--- src/rtl/vga_stream_pkg.sv ---
// Shared types and default 640x480 timing for the pixel stream source.
package vga_stream_pkg;

    typedef enum logic [1:0] {
        IDLE  = 2'd0,
        RUN   = 2'd1,
        DRAIN = 2'd2
    } state_t;

    localparam int DEF_WIDTH  = 8;
    localparam int DEF_H_RES  = 640;
    localparam int DEF_H_FP   = 16;
    localparam int DEF_H_SYNC = 96;
    localparam int DEF_H_BP   = 48;
    localparam int DEF_V_RES  = 480;
    localparam int DEF_V_FP   = 10;
    localparam int DEF_V_SYNC = 2;
    localparam int DEF_V_BP   = 33;

    function automatic int calc_total(input int res, input int fp, input int sync, input int bp);
        return res + fp + sync + bp;
    endfunction

endpackage

--- src/rtl/vga_timing_counter.sv ---
// Raster counters with registered sync/de/frame-end decode.
// VGA_SRC_TEST_PATTERN_EN adds registered copies of the decoded position.
module vga_timing_counter
    import vga_stream_pkg::*;
#(
    parameter int H_RES  = DEF_H_RES,
    parameter int H_FP   = DEF_H_FP,
    parameter int H_SYNC = DEF_H_SYNC,
    parameter int H_BP   = DEF_H_BP,
    parameter int V_RES  = DEF_V_RES,
    parameter int V_FP   = DEF_V_FP,
    parameter int V_SYNC = DEF_V_SYNC,
    parameter int V_BP   = DEF_V_BP,
    localparam int H_TOTAL = calc_total(H_RES, H_FP, H_SYNC, H_BP),
    localparam int V_TOTAL = calc_total(V_RES, V_FP, V_SYNC, V_BP),
    localparam int H_CNT_W = $clog2(H_TOTAL),
    localparam int V_CNT_W = $clog2(V_TOTAL)
) (
    input  logic               clk,
    input  logic               rstn,
    input  logic               en,
    output logic               frame_last,
    output logic               de,
    output logic               hsync,
    output logic               vsync,
`ifdef VGA_SRC_TEST_PATTERN_EN
    output logic [H_CNT_W-1:0] h_pix,
    output logic [V_CNT_W-1:0] v_pix,
`endif
    output logic               frame_end
);

    localparam logic [H_CNT_W-1:0] H_LAST   = H_CNT_W'(H_TOTAL - 1);
    localparam logic [H_CNT_W-1:0] H_DE_END = H_CNT_W'(H_RES);
    localparam logic [H_CNT_W-1:0] HS_BEG   = H_CNT_W'(H_RES + H_FP);
    localparam logic [H_CNT_W-1:0] HS_END   = H_CNT_W'(H_RES + H_FP + H_SYNC - 1);
    localparam logic [V_CNT_W-1:0] V_LAST   = V_CNT_W'(V_TOTAL - 1);
    localparam logic [V_CNT_W-1:0] V_DE_END = V_CNT_W'(V_RES);
    localparam logic [V_CNT_W-1:0] VS_BEG   = V_CNT_W'(V_RES + V_FP);
    localparam logic [V_CNT_W-1:0] VS_END   = V_CNT_W'(V_RES + V_FP + V_SYNC - 1);

    logic [H_CNT_W-1:0] h_cnt;
    logic [V_CNT_W-1:0] v_cnt;
    logic               de_c;
    logic               hs_c;
    logic               vs_c;

    assign de_c       = (h_cnt < H_DE_END) && (v_cnt < V_DE_END);
    assign hs_c       = (h_cnt >= HS_BEG) && (h_cnt <= HS_END);
    assign vs_c       = (v_cnt >= VS_BEG) && (v_cnt <= VS_END);
    assign frame_last = (h_cnt == H_LAST) && (v_cnt == V_LAST);

    // Disabled counters sit at the origin with all decode outputs low,
    // so the first enabled cycle is always position (0,0).
    always_ff @(posedge clk or negedge rstn) begin
        if (!rstn) begin
            h_cnt     <= '0;
            v_cnt     <= '0;
            de        <= 1'b0;
            hsync     <= 1'b0;
            vsync     <= 1'b0;
            frame_end <= 1'b0;
        end else if (!en) begin
            h_cnt     <= '0;
            v_cnt     <= '0;
            de        <= 1'b0;
            hsync     <= 1'b0;
            vsync     <= 1'b0;
            frame_end <= 1'b0;
        end else begin
            de        <= de_c;
            hsync     <= hs_c;
            vsync     <= vs_c;
            frame_end <= frame_last;
            if (h_cnt == H_LAST) begin
                h_cnt <= '0;
                v_cnt <= (v_cnt == V_LAST) ? '0 : v_cnt + V_CNT_W'(1);
            end else begin
                h_cnt <= h_cnt + H_CNT_W'(1);
            end
        end
    end

`ifdef VGA_SRC_TEST_PATTERN_EN
    always_ff @(posedge clk or negedge rstn) begin
        if (!rstn) begin
            h_pix <= '0;
            v_pix <= '0;
        end else begin
            h_pix <= h_cnt;
            v_pix <= v_cnt;
        end
    end
`endif

endmodule

--- src/rtl/vga_stream_source.sv ---
// Frame-buffer reader and stream timing source for the filter chain.
// VGA_SRC_TEST_PATTERN_EN adds i_tp_sel, an x^y test pattern that bypasses the frame buffer.
module vga_stream_source
    import vga_stream_pkg::*;
#(
    parameter int WIDTH  = DEF_WIDTH,
    parameter int H_RES  = DEF_H_RES,
    parameter int H_FP   = DEF_H_FP,
    parameter int H_SYNC = DEF_H_SYNC,
    parameter int H_BP   = DEF_H_BP,
    parameter int V_RES  = DEF_V_RES,
    parameter int V_FP   = DEF_V_FP,
    parameter int V_SYNC = DEF_V_SYNC,
    parameter int V_BP   = DEF_V_BP,
    parameter int ADDR_W = $clog2(H_RES * V_RES)
) (
    input  logic              clk,
    input  logic              rstn,
    input  logic              i_en,
`ifdef VGA_SRC_TEST_PATTERN_EN
    input  logic              i_tp_sel,
`endif
    output logic              o_rd_en,
    output logic [ADDR_W-1:0] o_rd_addr,
    input  logic [WIDTH-1:0]  i_rd_data,
    output logic              o_vsync,
    output logic              o_hsync,
    output logic              o_de,
    output logic [WIDTH-1:0]  o_data,
    output logic              o_frame_done,
    output logic              o_busy
);

    localparam logic [ADDR_W-1:0] ADDR_LAST = ADDR_W'(H_RES * V_RES - 1);

    state_t state;
    logic   cnt_en;
    logic   frame_last;
    logic   de1;
    logic   hs1;
    logic   vs1;
    logic   fe1;

    assign cnt_en = (state != IDLE);
    assign o_busy = cnt_en;

`ifdef VGA_SRC_TEST_PATTERN_EN
    localparam int H_CNT_W = $clog2(calc_total(H_RES, H_FP, H_SYNC, H_BP));
    localparam int V_CNT_W = $clog2(calc_total(V_RES, V_FP, V_SYNC, V_BP));

    logic [H_CNT_W-1:0] h_pix1;
    logic [V_CNT_W-1:0] v_pix1;
    logic [H_CNT_W-1:0] h_pix2;
    logic [V_CNT_W-1:0] v_pix2;
    logic [WIDTH-1:0]   pattern;
`endif

    vga_timing_counter #(
        .H_RES  (H_RES),
        .H_FP   (H_FP),
        .H_SYNC (H_SYNC),
        .H_BP   (H_BP),
        .V_RES  (V_RES),
        .V_FP   (V_FP),
        .V_SYNC (V_SYNC),
        .V_BP   (V_BP)
    ) u_timing (
        .clk        (clk),
        .rstn       (rstn),
        .en         (cnt_en),
        .frame_last (frame_last),
        .de         (de1),
        .hsync      (hs1),
        .vsync      (vs1),
`ifdef VGA_SRC_TEST_PATTERN_EN
        .h_pix      (h_pix1),
        .v_pix      (v_pix1),
`endif
        .frame_end  (fe1)
    );

    // A drop of i_en on the very last position ends the frame directly.
    always_ff @(posedge clk or negedge rstn) begin
        if (!rstn) begin
            state <= IDLE;
        end else begin
            case (state)
                IDLE:    if (i_en) state <= RUN;
                RUN:     if (!i_en) state <= frame_last ? IDLE : DRAIN;
                DRAIN: begin
                    if (i_en)
                        state <= RUN;
                    else if (frame_last)
                        state <= IDLE;
                end
                default: state <= IDLE;
            endcase
        end
    end

    // Address follows the read stage; it saturates on the last pixel and
    // is cleared in the cycle before the next frame's first read.
    always_ff @(posedge clk or negedge rstn) begin
        if (!rstn)
            o_rd_addr <= '0;
        else if (fe1)
            o_rd_addr <= '0;
        else if (de1 && (o_rd_addr != ADDR_LAST))
            o_rd_addr <= o_rd_addr + ADDR_W'(1);
    end

    always_ff @(posedge clk or negedge rstn) begin
        if (!rstn) begin
            o_de         <= 1'b0;
            o_hsync      <= 1'b0;
            o_vsync      <= 1'b0;
            o_frame_done <= 1'b0;
        end else begin
            o_de         <= de1;
            o_hsync      <= hs1;
            o_vsync      <= vs1;
            o_frame_done <= fe1;
        end
    end

`ifdef VGA_SRC_TEST_PATTERN_EN
    always_ff @(posedge clk or negedge rstn) begin
        if (!rstn) begin
            h_pix2 <= '0;
            v_pix2 <= '0;
        end else begin
            h_pix2 <= h_pix1;
            v_pix2 <= v_pix1;
        end
    end

    assign pattern = WIDTH'(h_pix2) ^ WIDTH'(v_pix2);
    assign o_rd_en = de1 & ~i_tp_sel;
    assign o_data  = o_de ? (i_tp_sel ? pattern : i_rd_data) : '0;
`else
    assign o_rd_en = de1;
    assign o_data  = o_de ? i_rd_data : '0;
`endif

endmodule
--- config.mk ---
export PLATFORM = asap7
export DESIGN_NAME = vga_stream_source
export DESIGN_NICKNAME = d
export VERILOG_FILES = /design/src/rtl/vga_stream_pkg.sv /design/src/rtl/vga_timing_counter.sv /design/src/rtl/vga_stream_source.sv
export SDC_FILE = /design/constraint.sdc
export NUM_CORES = 1
export LEC_CHECK = 0
export BUFFER_PORTS_ARGS = -buffer_cell BUFx2_ASAP7_75t_R
export CORE_ASPECT_RATIO = 0.6
export CORE_MARGIN = 1
export CORE_UTILIZATION = 30
export CORNER = WC
export CTS_CLUSTER_SIZE = 14
export DETAILED_ROUTE_END_ITERATION = 12
export GPL_TIMING_DRIVEN = 0
export HOLD_SLACK_MARGIN = 6.0
export MAX_ROUTING_LAYER = M5
export PLACE_DENSITY = 0.49
export SYNTH_ARGS = -nofsm -noshare
export SYNTH_HDL_FRONTEND = slang
export SYNTH_SLANG_ARGS = --single-unit
--- constraint.sdc ---
# times in ps, capacitances in fF
create_clock -name clk -period 520 [get_ports clk]
set_input_delay 104 -clock clk [delete_from_list [all_inputs] [get_ports clk]]
set_output_delay 104 -clock clk [all_outputs]
set_load 3 [all_outputs]
==> out/qor.yml, run 1 <==
finish:
  design_area_um2: 46.5
  nets: 383
  finalNonFillerCells: 433
  area_growth_pct: 24.6
  antennaDiodeCount: 0
  drive_gt1_frac: 0.356
run:
  drv_cap: 0
synth:
  yosysTopAreaCell: "DFFASRHQNx1"
  synth_cell_type_count: 27
  synth_warnings: 1
  synth-main-ff-cell: "DFFASRHQNx1"
  synth_area_um2: 37.3
  synth.top_cell.area_share: 0.498
  synthCells: 260
  yosysSeqAreaShare: 0.498
  synthTopCellsByArea: "DFFASRHQNx1 (50%), AND3x1 (5.6%), OAI21x1 (4.7%)"
  syn_avg_cell_area_um2: 0.144
  synthArstFlopShare: 1.00
  ys_ff_latch: 49
setup_path:
  cp_max_fo: 4
  regToRegEndpoint: "u_timing.v_cnt[7]"
  critical_path_class: "flop to flop"
  r2r_slack_ps: 4
  start_kind: "flop"
  crit_arrival_ps: 577
  crit_path_end_kind: "flop"
  rr_worst_depth: 6
  timing.rr.start: "u_timing.h_cnt[2]"
  cp.required_ps: 580
detailed_routing:
  vias: 2652
  drt-initial-drc-count: 41
  avgViaCountPerCell: 6.12
  totalWireLength_um: 733
  drtAntennaViolNets: 0
  dr.pass1.iters: 2
  detail_route.wl_per_cell_um: 1.69
  drc: 0
global_route:
  grt.overflow.total: 0
  grt_pass1_wl_um: 1130
  grt_pass1_vias: 2268
  grt_max_degree: 19
  track_usage: 0.0675
cts:
  clk_path_buf_depth: 2
  postCtsHoldBufs: 0
  root_buffer: "BUFx4"
  cts_max_level: 2
  cts_buffers: 5
  clk_pin_slew_ps: 39
  clk_latency_ps: 83
  cts_tree: "done"
  numClockSinks: 49
floorplanning:
  die_h_um: 10.6
  placementRows: 31
  core_area_um2: 120
  die_x_um: 16.4
  die_area_um2: 174
  start_util: 0.310
  num_io_pins: 44
timing:
  timing.final.crit_share: 0.993
  holdWs_ps: 15.1
  max_freq_ghz: 1.94
  rsz0062_at_grt: "yes"
  worstMarginPinSlew_ps: 97.6
  setup_violations: 0
  period_needed_ps: 516
  final.setup.tns_ps: 0
  finalHoldViolations: 0
  maxSlewViolCount: 0
  slew_headroom: 0.695
  fin_skew_ps: 5.63
pwr:
  p_total_uw: 200
  power.density_mw_per_mm2: 4290
  cellLeakagePower_uw: 0.491
  peakVddDrop_v: 0.00147
place:
  place_area_um2: 44.9
  port_buffers: 43
  dpl.hpwl_um: 553
  gp_congestion: 0.564
  dp.cells: 415
status:
  outcome: "finished clean"
min_path:
  hp-class: "input port to async pin"
-- cells in the final DEF, fill, tap and decap left out, drive strengths merged, types with 10 or more instances in the layout --
cell       instances
AND2              19
BUF               80
OR3               19
INV               38
OA211             10
DFFASRHQN         49
AND3              24
TIEHI             49
OAI21             15
NAND2             17
OR4               10
-- cells in the mapped netlist (4+ instances only) --
cell type	n
AND3x1	24
OR3x1	19
OR2x2	6
AND2x2	19
XNOR2x2	4
DFFASRHQNx1	49
OR4x1	9
AND4x1	6
NAND2x1	17
OAI21x1	15
AO21x1	7
INVx1	38
BUFx2	14
OA211x2	10
XOR2x2	5
-- worst max-delay path, stage by stage (launching register included) --
cell         delay, ps
DFFASRHQNx1         98
OR5x2               95
OR5x2               86
OR4x2               84
OR3x1               51
XOR2x2              50
AND2x2              28
-- flip-flops by register name (all words and copies together), names as in the netlist --
name                flops
o_frame_done            1
o_hsync                 1
u_timing.h_cnt         10
u_timing.hsync          1
u_timing.vsync          1
o_rd_addr              19
u_timing.frame_end      1
o_de                    1
o_vsync                 1
u_timing.v_cnt         10
state                   2
u_timing.de             1
-- where the power goes --
group          switching, uW  leakage [uW]  total [uW]  internal [uW]
registers               10.3        0.0970        82.1           71.6
logic                   34.7         0.381        71.4           36.3
clock network           26.1        0.0125        46.1           20.0
total                   71.2         0.491         200            128
-- cells by family (layout without fill, tap and decap cells) --
family | after synthesis | after routing | share of synthesized area
buffers and inverters | 55 | 118 | 0.0844
xor gates and xnor gates | 9 | 9 | 0.0387
AOI/OAI and AO/OA | 37 | 37 | 0.111
and+or+nand+nor | 109 | 109 | 0.267
DFF | 49 | 49 | 0.498
other | 1 | 49 | 0.00117
-- metal layers --
metal / GRT usage / vias to the layer above / share of wire / wire length, um
M2: 0.147 / 1482 / 0.51 / 375
M4: 0.0202 / 22 / 0.085 / 62
M3: 0.0783 / 116 / 0.38 / 279
M6: - / 0 / 0 / 0
M1: - / 1032 / - / -
M5: 0.0112 / 0 / 0.020 / 15
M7: - / - / 0 / 0
-- worst max path at each step --
| stage | from | endpoint |
|---|---|---|
| after global placement | u_timing.h_cnt[0] | u_timing.v_cnt[8] |
| after CTS | u_timing.h_cnt[0] | u_timing.v_cnt[7] |
| final | u_timing.h_cnt[2] | u_timing.v_cnt[7] |
| after detailed placement | u_timing.h_cnt[4] | u_timing.v_cnt[8] |
| after floorplan | u_timing.h_cnt[0] | u_timing.v_cnt[8] |
| after global routing | u_timing.h_cnt[3] | u_timing.v_cnt[7] |
-- stage by stage --
| step | utilization | worst slack (ps) |
|---|---|---|
| after floorplan | - | -34.4 |
| after global placement | 0.369 | -58.7 |
| after detailed placement | 0.373 | -57.4 |
| after CTS | 0.383 | -2.88 |
| after global routing | 0.387 | -7.99 |
| final | 0.387 | 3.63 |
-- final cells by class --
class	instances	area, um^2
fillers	627	73.7
flip-flops and latches	49	18.6
multi-input cells	155	15.7
repair buffers	58	4.59
tie cells	49	2.14
well taps	62	1.81
inverters	38	1.66
plain buffers	16	1.34
clock buffers	6	0.714
-- timing repair --
| action | in CTS | in global routing |
|---|---|---|
| pin swaps | 6 | 5 |
| resized for setup | 1 | 2 |
| setup buffers | 8 | 5 |
| endpoints found under the setup margin | 3 | 5 |
Power figures use the tool's default switching activity.
==> run 2: changes to the inputs <==
- CORE_ASPECT_RATIO: 0.6 -> not set
==> run 2 against run 1 <==
Against the previous run: count of clock-buffer cells in the layout up 2; via count shrank 0.83%; sequential cell count did not move; wire length decreased by 2.7%; power is 4.6% higher; first-iteration DRC count up 29%; sequential power grew 0.6%; clock power grew 21%; hold slack better by 16 ps; critical endpoint unchanged.
==> out/qor.yml, run 2 (synthesized netlist as in run 1, its figures left out) <==
global_route:
  grt.overflow.total: 0  # unchanged
  grt_pass1_vias: 2471  # was 2268
  track_usage: 0.0670  # was 0.0675
  grt_pass1_wl_um: 1180  # was 1130 um
  grt_max_degree: 23  # was 19
finish:
  top_register: "o_rd_addr"  # unchanged
  final_common_cell: "BUFx2"  # unchanged
  area_growth_pct: 27.1  # was 24.6%
  mostFrequentLayoutCells: "BUFx2 (72), DFFASRHQNx1 (49), TIEHIx1 (49)"  # was BUFx2 (69), DFFASRHQNx1 (49), TIEHIx1 (49)
  design_area_um2: 47.5  # was 46.5 um^2
  biggestRegsByFlops: "o_rd_addr (19), u_timing.h_cnt (10), u_timing.v_cnt (10)"  # unchanged
  drive_gt1_frac: 0.357  # was 0.356
  antennaDiodeCount: 0  # unchanged
  largest_register_ffs: 19  # unchanged
  nets: 385  # was 383
status:
  outcome: "finished clean"  # unchanged
setup_path:
  cp_max_fo: 4  # unchanged
  critical_path_class: "flop to flop"  # unchanged
  crit_path_end_kind: "flop"  # unchanged
  start_kind: "flop"  # unchanged
  cp.required_ps: 579  # was 580 ps
  crit_arrival_ps: 573  # was 577 ps
cts:
  clk_latency_ps: 84  # was 83 ps
  cts_max_level: 2  # unchanged
  root_buffer: "BUFx4"  # unchanged
  clk_path_buf_depth: 2  # unchanged
  numClockSinks: 49  # unchanged
  cts_tree: "done"  # unchanged
  clk_pin_slew_ps: 42  # was 39 ps
  cts_buffers: 5  # unchanged
timing:
  slew_headroom: 0.586  # was 0.695
  fin_skew_ps: 5.54  # was 5.63 ps
  period_needed_ps: 514  # was 516 ps
  timing.final.crit_share: 0.989  # was 0.993
  final.setup.tns_ps: 0  # unchanged
  setup_violations: 0  # unchanged
  rsz0062_at_grt: "yes"  # unchanged
  maxSlewViolCount: 0  # unchanged
  holdWs_ps: 31.3  # was 15.1 ps
  worstMarginPinSlew_ps: 132  # was 97.6 ps
  finalHoldViolations: 0  # unchanged
  max_freq_ghz: 1.94  # about the same
place:
  dpl.hpwl_um: 523  # was 553 um
  gp_congestion: 0.492  # was 0.564
  port_buffers: 43  # unchanged
  place_area_um2: 45.5  # was 44.9 um^2
min_path:
  hp-class: "input port to async pin"  # unchanged
floorplanning:
  die_x_um: 13.2  # was 16.4 um
  num_io_pins: 44  # unchanged
  start_util: 0.303  # was 0.310
  placementRows: 41  # was 31
  core_area_um2: 123  # was 120 um^2
  die_area_um2: 173  # was 174 um^2
  die_h_um: 13.2  # was 10.6 um
pwr:
  cellLeakagePower_uw: 0.497  # was 0.491 uW
  peakVddDrop_v: 0.00305  # was 0.00147 V
  power.density_mw_per_mm2: 4400  # was 4290 mW/mm^2
detailed_routing:
  avgViaCountPerCell: 5.75  # was 6.12
  drtAntennaViolNets: 0  # unchanged
  detail_route.wl_per_cell_um: 1.56  # was 1.69 um
  dr.pass1.iters: 2  # unchanged
  drc: 0  # unchanged
  drt-initial-drc-count: 53  # was 41
  totalWireLength_um: 713  # was 733 um
  vias: 2630  # was 2652
run:
  drv_cap: 0  # unchanged
-- run 2: changes by cell type in the layout (fill, tap and decap cells not counted) --
cell     before  now
NAND2x2       1    0
BUFx2        69   72
OR3x2         1    0
NAND2x1      16   17
BUFx10        1    2
OR3x1        18   19
-- run 2: power breakdown --
| group | internal [uW] | leakage, uW | total [uW] | switching (uW) |
|---|---|---|---|---|
| sequential | 71.6 | 0.0970 | 82.6 | 10.9 |
| combinational | 36.2 | 0.383 | 70.3 | 33.7 |
| clock | 27.7 | 0.0177 | 55.9 | 28.2 |
-- run 2: path summary, 6_finish.rpt --
kind,start,end,slack (ps),cells past startpoint
hold reg to reg,u_timing.vsync,o_vsync,62,1
min in group clk,i_en,state[0],40,2
max in group asynchronous,rstn,u_timing.h_cnt[5],361,4
setup / recovery,u_timing.h_cnt[2],u_timing.v_cnt[7],6,6
hold / removal,rstn,o_rd_addr[14],31,2
setup reg to reg,u_timing.h_cnt[2],u_timing.v_cnt[7],6,6
-- run 2: what timing repair did --
item | in CTS | in global routing
setup buffers | 7 | 7
setup endpoints to repair | 3 | 4
gates cloned | 0 | 0
resized for setup | 1 | 0
pin swaps | 7 | 4
endpoints found under the hold margin | 1 | 0
hold buffers | 1 | 0
-- run 2: stage by stage --
| step | std cells | utilization | power (uW) | setup WS [ps] |
|---|---|---|---|---|
| final | 457 | 0.385 | 209 | 5.57 |
| after global routing | 457 | 0.385 | 218 | -2.73 |
| after CTS | 450 | 0.381 | 209 | -7.09 |
| after detailed placement | 435 | 0.369 | 151 | -55.9 |
| after global placement | 433 | 0.365 | 150 | -56.5 |
| after floorplan | 308 | - | 133 | -34.4 |
-- run 2: cell type report --
type / instances / area, um^2
buffer: 16 / 1.34
fill: 654 / 75.7
tap: 82 / 2.39
timing repair buffer: 60 / 4.74
tie: 49 / 2.14
inverter: 38 / 1.66
sequential: 49 / 18.6
multi-input combinational: 155 / 15.6
clock buffer: 8 / 0.991
-- run 2: layer usage --
layer / vias up / wire [um] / GRT usage
M7: - / 0 / -
M6: 0 / 0 / -
M5: 0 / 22 / 0.0144
M4: 31 / 27 / 0.0150
M3: 81 / 354 / 0.104
M2: 1480 / 309 / 0.118
M1: 1038 / - / -
-- run 2: critical path, stage by stage, from the launching register on --
cell and delay [ps]:
DFFASRHQNx1 107, OR5x2 88, OR5x2 84, OR4x2 81, OR3x1 50, XOR2x2 49, AND2x2 28
==> run 3: changes to the inputs <==
- CORE_UTILIZATION: 30 -> 52
- PLACE_DENSITY: 0.49 -> 0.76
==> run 3 against run 2 <==
Against the previous run: the run now ends with setup timing unresolved; power shrank 6.6%; design area down 1.7%; combinational power hardly changed; global-route usage up 2.9 points; sequential cell count unchanged; first-iteration DRC count is 11% higher; critical path depth unchanged; utilization increased by 28 points; critical endpoint unchanged; largest cell class unchanged; sequential power hardly changed; fmax fell by 1.7%.
==> out/qor.yml, run 3 (synthesized netlist as in run 1, its figures left out) <==
status:
  outcome: "finished, violations left"  # was finished clean
  violations: "setup timing"
place:
  gp_congestion: 0.613  # was 0.492
  port_buffers: 43  # unchanged
  dpl.hpwl_um: 472  # was 523 um
  place_area_um2: 44.9  # was 45.5 um^2
  dp_slack_ps: -58.8  # was -55.9 ps
finish:
  mostFrequentLayoutCells: "BUFx2 (78), DFFASRHQNx1 (49), TIEHIx1 (49)"  # was BUFx2 (72), DFFASRHQNx1 (49), TIEHIx1 (49)
  design_area_um2: 46.6  # was 47.5 um^2
  top_register: "o_rd_addr"  # unchanged
  nets: 386  # was 385
  antennaDiodeCount: 0  # unchanged
  nFillCells: 407  # was 654
  drive_gt1_frac: 0.359  # was 0.357
  area_growth_pct: 25.0  # was 27.1%
  largest_register_ffs: 19  # unchanged
  biggestRegsByFlops: "o_rd_addr (19), u_timing.h_cnt (10), u_timing.v_cnt (10)"  # unchanged
  final_common_cell: "BUFx2"  # unchanged
timing:
  maxSlewViolCount: 0  # unchanged
  final.setup.tns_ps: -3.20  # was 0 ps
  rsz0062_at_grt: "yes"  # unchanged
  setup_ws_ps: -3.20  # was 5.57 ps
  slew_headroom: 0.590  # was 0.586
  fin_skew_ps: 10.7  # was 5.54 ps
  setup_violations: 1  # was 0
  timing.final.crit_share: 1.01  # was 0.989
  worstMarginPinSlew_ps: 131  # was 132 ps
  finalHoldViolations: 0  # unchanged
  period_needed_ps: 523  # was 514 ps
  max_freq_ghz: 1.91  # was 1.94 GHz
setup_path:
  cp_max_fo: 4  # unchanged
  crit_path_end_kind: "flop"  # unchanged
  crit_arrival_ps: 581  # was 573 ps
  cp.required_ps: 578  # was 579 ps
  critical_path_class: "flop to flop"  # unchanged
  cp_slowest_cell: "DFFASRHQNx1"  # unchanged
  regToRegEndpoint: "u_timing.v_cnt[7]"  # unchanged
  cp_common_cell: "OR5x2"  # unchanged
  start_kind: "flop"  # unchanged
  rr_worst_depth: 6  # unchanged
  crit_chain: "OR5x2 > OR5x2 > OR4x2 > OR3x1 > XOR2x2 > AND2x2"  # unchanged
  r2r_slack_ps: -3  # was 6 ps
  cpPeakStageDelay_ps: 112  # was 107 ps
  timing.rr.start: "u_timing.h_cnt[4]"  # was u_timing.h_cnt[2]
detailed_routing:
  totalWireLength_um: 648  # was 713 um
  drc: 0  # unchanged
  drt-initial-drc-count: 59  # was 53
  avgViaCountPerCell: 6.12  # was 5.75
  dr.pass1.iters: 2  # unchanged
  detail_route.wl_per_cell_um: 1.48  # was 1.56 um
  vias: 2679  # was 2630
  drtAntennaViolNets: 0  # unchanged
run:
  drv_cap: 0  # unchanged
floorplanning:
  start_util: 0.529  # was 0.303
  core_area_um2: 70.5  # was 123 um^2
  num_io_pins: 44  # unchanged
  placementRows: 31  # was 41
  die_x_um: 10.5  # was 13.2 um
  die_h_um: 10.5  # was 13.2 um
  die_area_um2: 110  # was 173 um^2
min_path:
  worstHoldPathCells: 2
  worstHoldStart: "i_en"
  min_to: "state[0]"
  hp-class: "input port to flop"  # was input port to async pin
pwr:
  cellLeakagePower_uw: 0.492  # was 0.497 uW
  p_total_uw: 195  # was 209 uW
  peakVddDrop_v: 0.00129  # was 0.00305 V
  power.density_mw_per_mm2: 4180  # was 4400 mW/mm^2
global_route:
  grt.overflow.total: 0  # unchanged
  grt_pass1_wl_um: 1090  # was 1180 um
  grt_pass1_vias: 2407  # was 2471
  track_usage: 0.0960  # was 0.0670
  grt_max_degree: 22  # was 23
cts:
  cts_tree: "done"  # unchanged
  clk_latency_ps: 86  # was 84 ps
  numClockSinks: 49  # unchanged
  clk_pin_slew_ps: 71  # was 42 ps
  cts_buffers: 5  # unchanged
  root_buffer: "BUFx2"  # was BUFx4
  clk_path_buf_depth: 2  # unchanged
  cts_max_level: 2  # unchanged
==> run 3: layout make-up <==
class                      count  area (um^2)  area share
timing repair buffer          61         4.80       0.103
buffer                        16         1.34      0.0288
clock inverter                 2        0.160     0.00344
tie                           49         2.14      0.0460
sequential                    49         18.6       0.398
multi-input combinational    155         15.6       0.335
inverter                      38         1.66      0.0356
tap                           62         1.81      0.0388
clock buffer                   6        0.539      0.0116
==> run 3: worst max-delay path, delay by kind of cell, from the launching register on <==
| kind | cells | cell delay, ps |
|---|---|---|
| xor+xnor | 1 | 49 |
| simple gates | 5 | 333 |
| flops | 1 | 112 |
==> run 3: through the flow <==
step | instances | util | hold WS, ps
global route | 438 | 0.661 | 22.5
CTS | 429 | 0.652 | 6.58
floorplan | 308 | - | 67.2
global placement | 413 | 0.629 | 67.1
finish | 438 | 0.661 | 28.5
detailed placement | 415 | 0.636 | 67.6
==> run 3: layer usage <==
| metal | routed length, um | track usage | vias to the layer above |
|---|---|---|---|
| M1 | - | - | 1040 |
| M2 | 244 | 0.167 | 1465 |
| M3 | 323 | 0.152 | 162 |
| M4 | 69 | 0.0235 | 12 |
| M5 | 10 | 0.0157 | 0 |
| M6 | 0 | - | 0 |
| M7 | 0 | - | - |
==> run 3: repair_timing <==
action,in CTS,in global routing
endpoints found under the hold margin,0,4
pin swaps,6,6
setup buffers,7,8
hold buffers,0,1
gates resized for setup,1,0
cloned,0,0
endpoints found under the setup margin,3,4
==> run 3: worst max path at each step <==
stage                      start                end  slack (ps)  depth (start not counted)
6_report       u_timing.h_cnt[4]  u_timing.v_cnt[7]          -3                          6
5_1_grt        u_timing.h_cnt[3]  u_timing.v_cnt[7]          -8                          6
4_1_cts        u_timing.h_cnt[0]  u_timing.v_cnt[7]         -11                          6
3_5_place_dp   u_timing.h_cnt[0]  u_timing.v_cnt[8]         -59                          7
3_3_place_gp   u_timing.h_cnt[0]  u_timing.v_cnt[8]         -55                          7
2_1_floorplan  u_timing.h_cnt[0]  u_timing.v_cnt[8]         -34                          7
==> run 3: power breakdown <==
group	internal, uW	total (uW)	switching, uW
Clock	14.4	42.2	27.8
Sequential	71.5	82.5	10.9
Combinational	36.1	70.2	33.7
Total	122	195	72.4
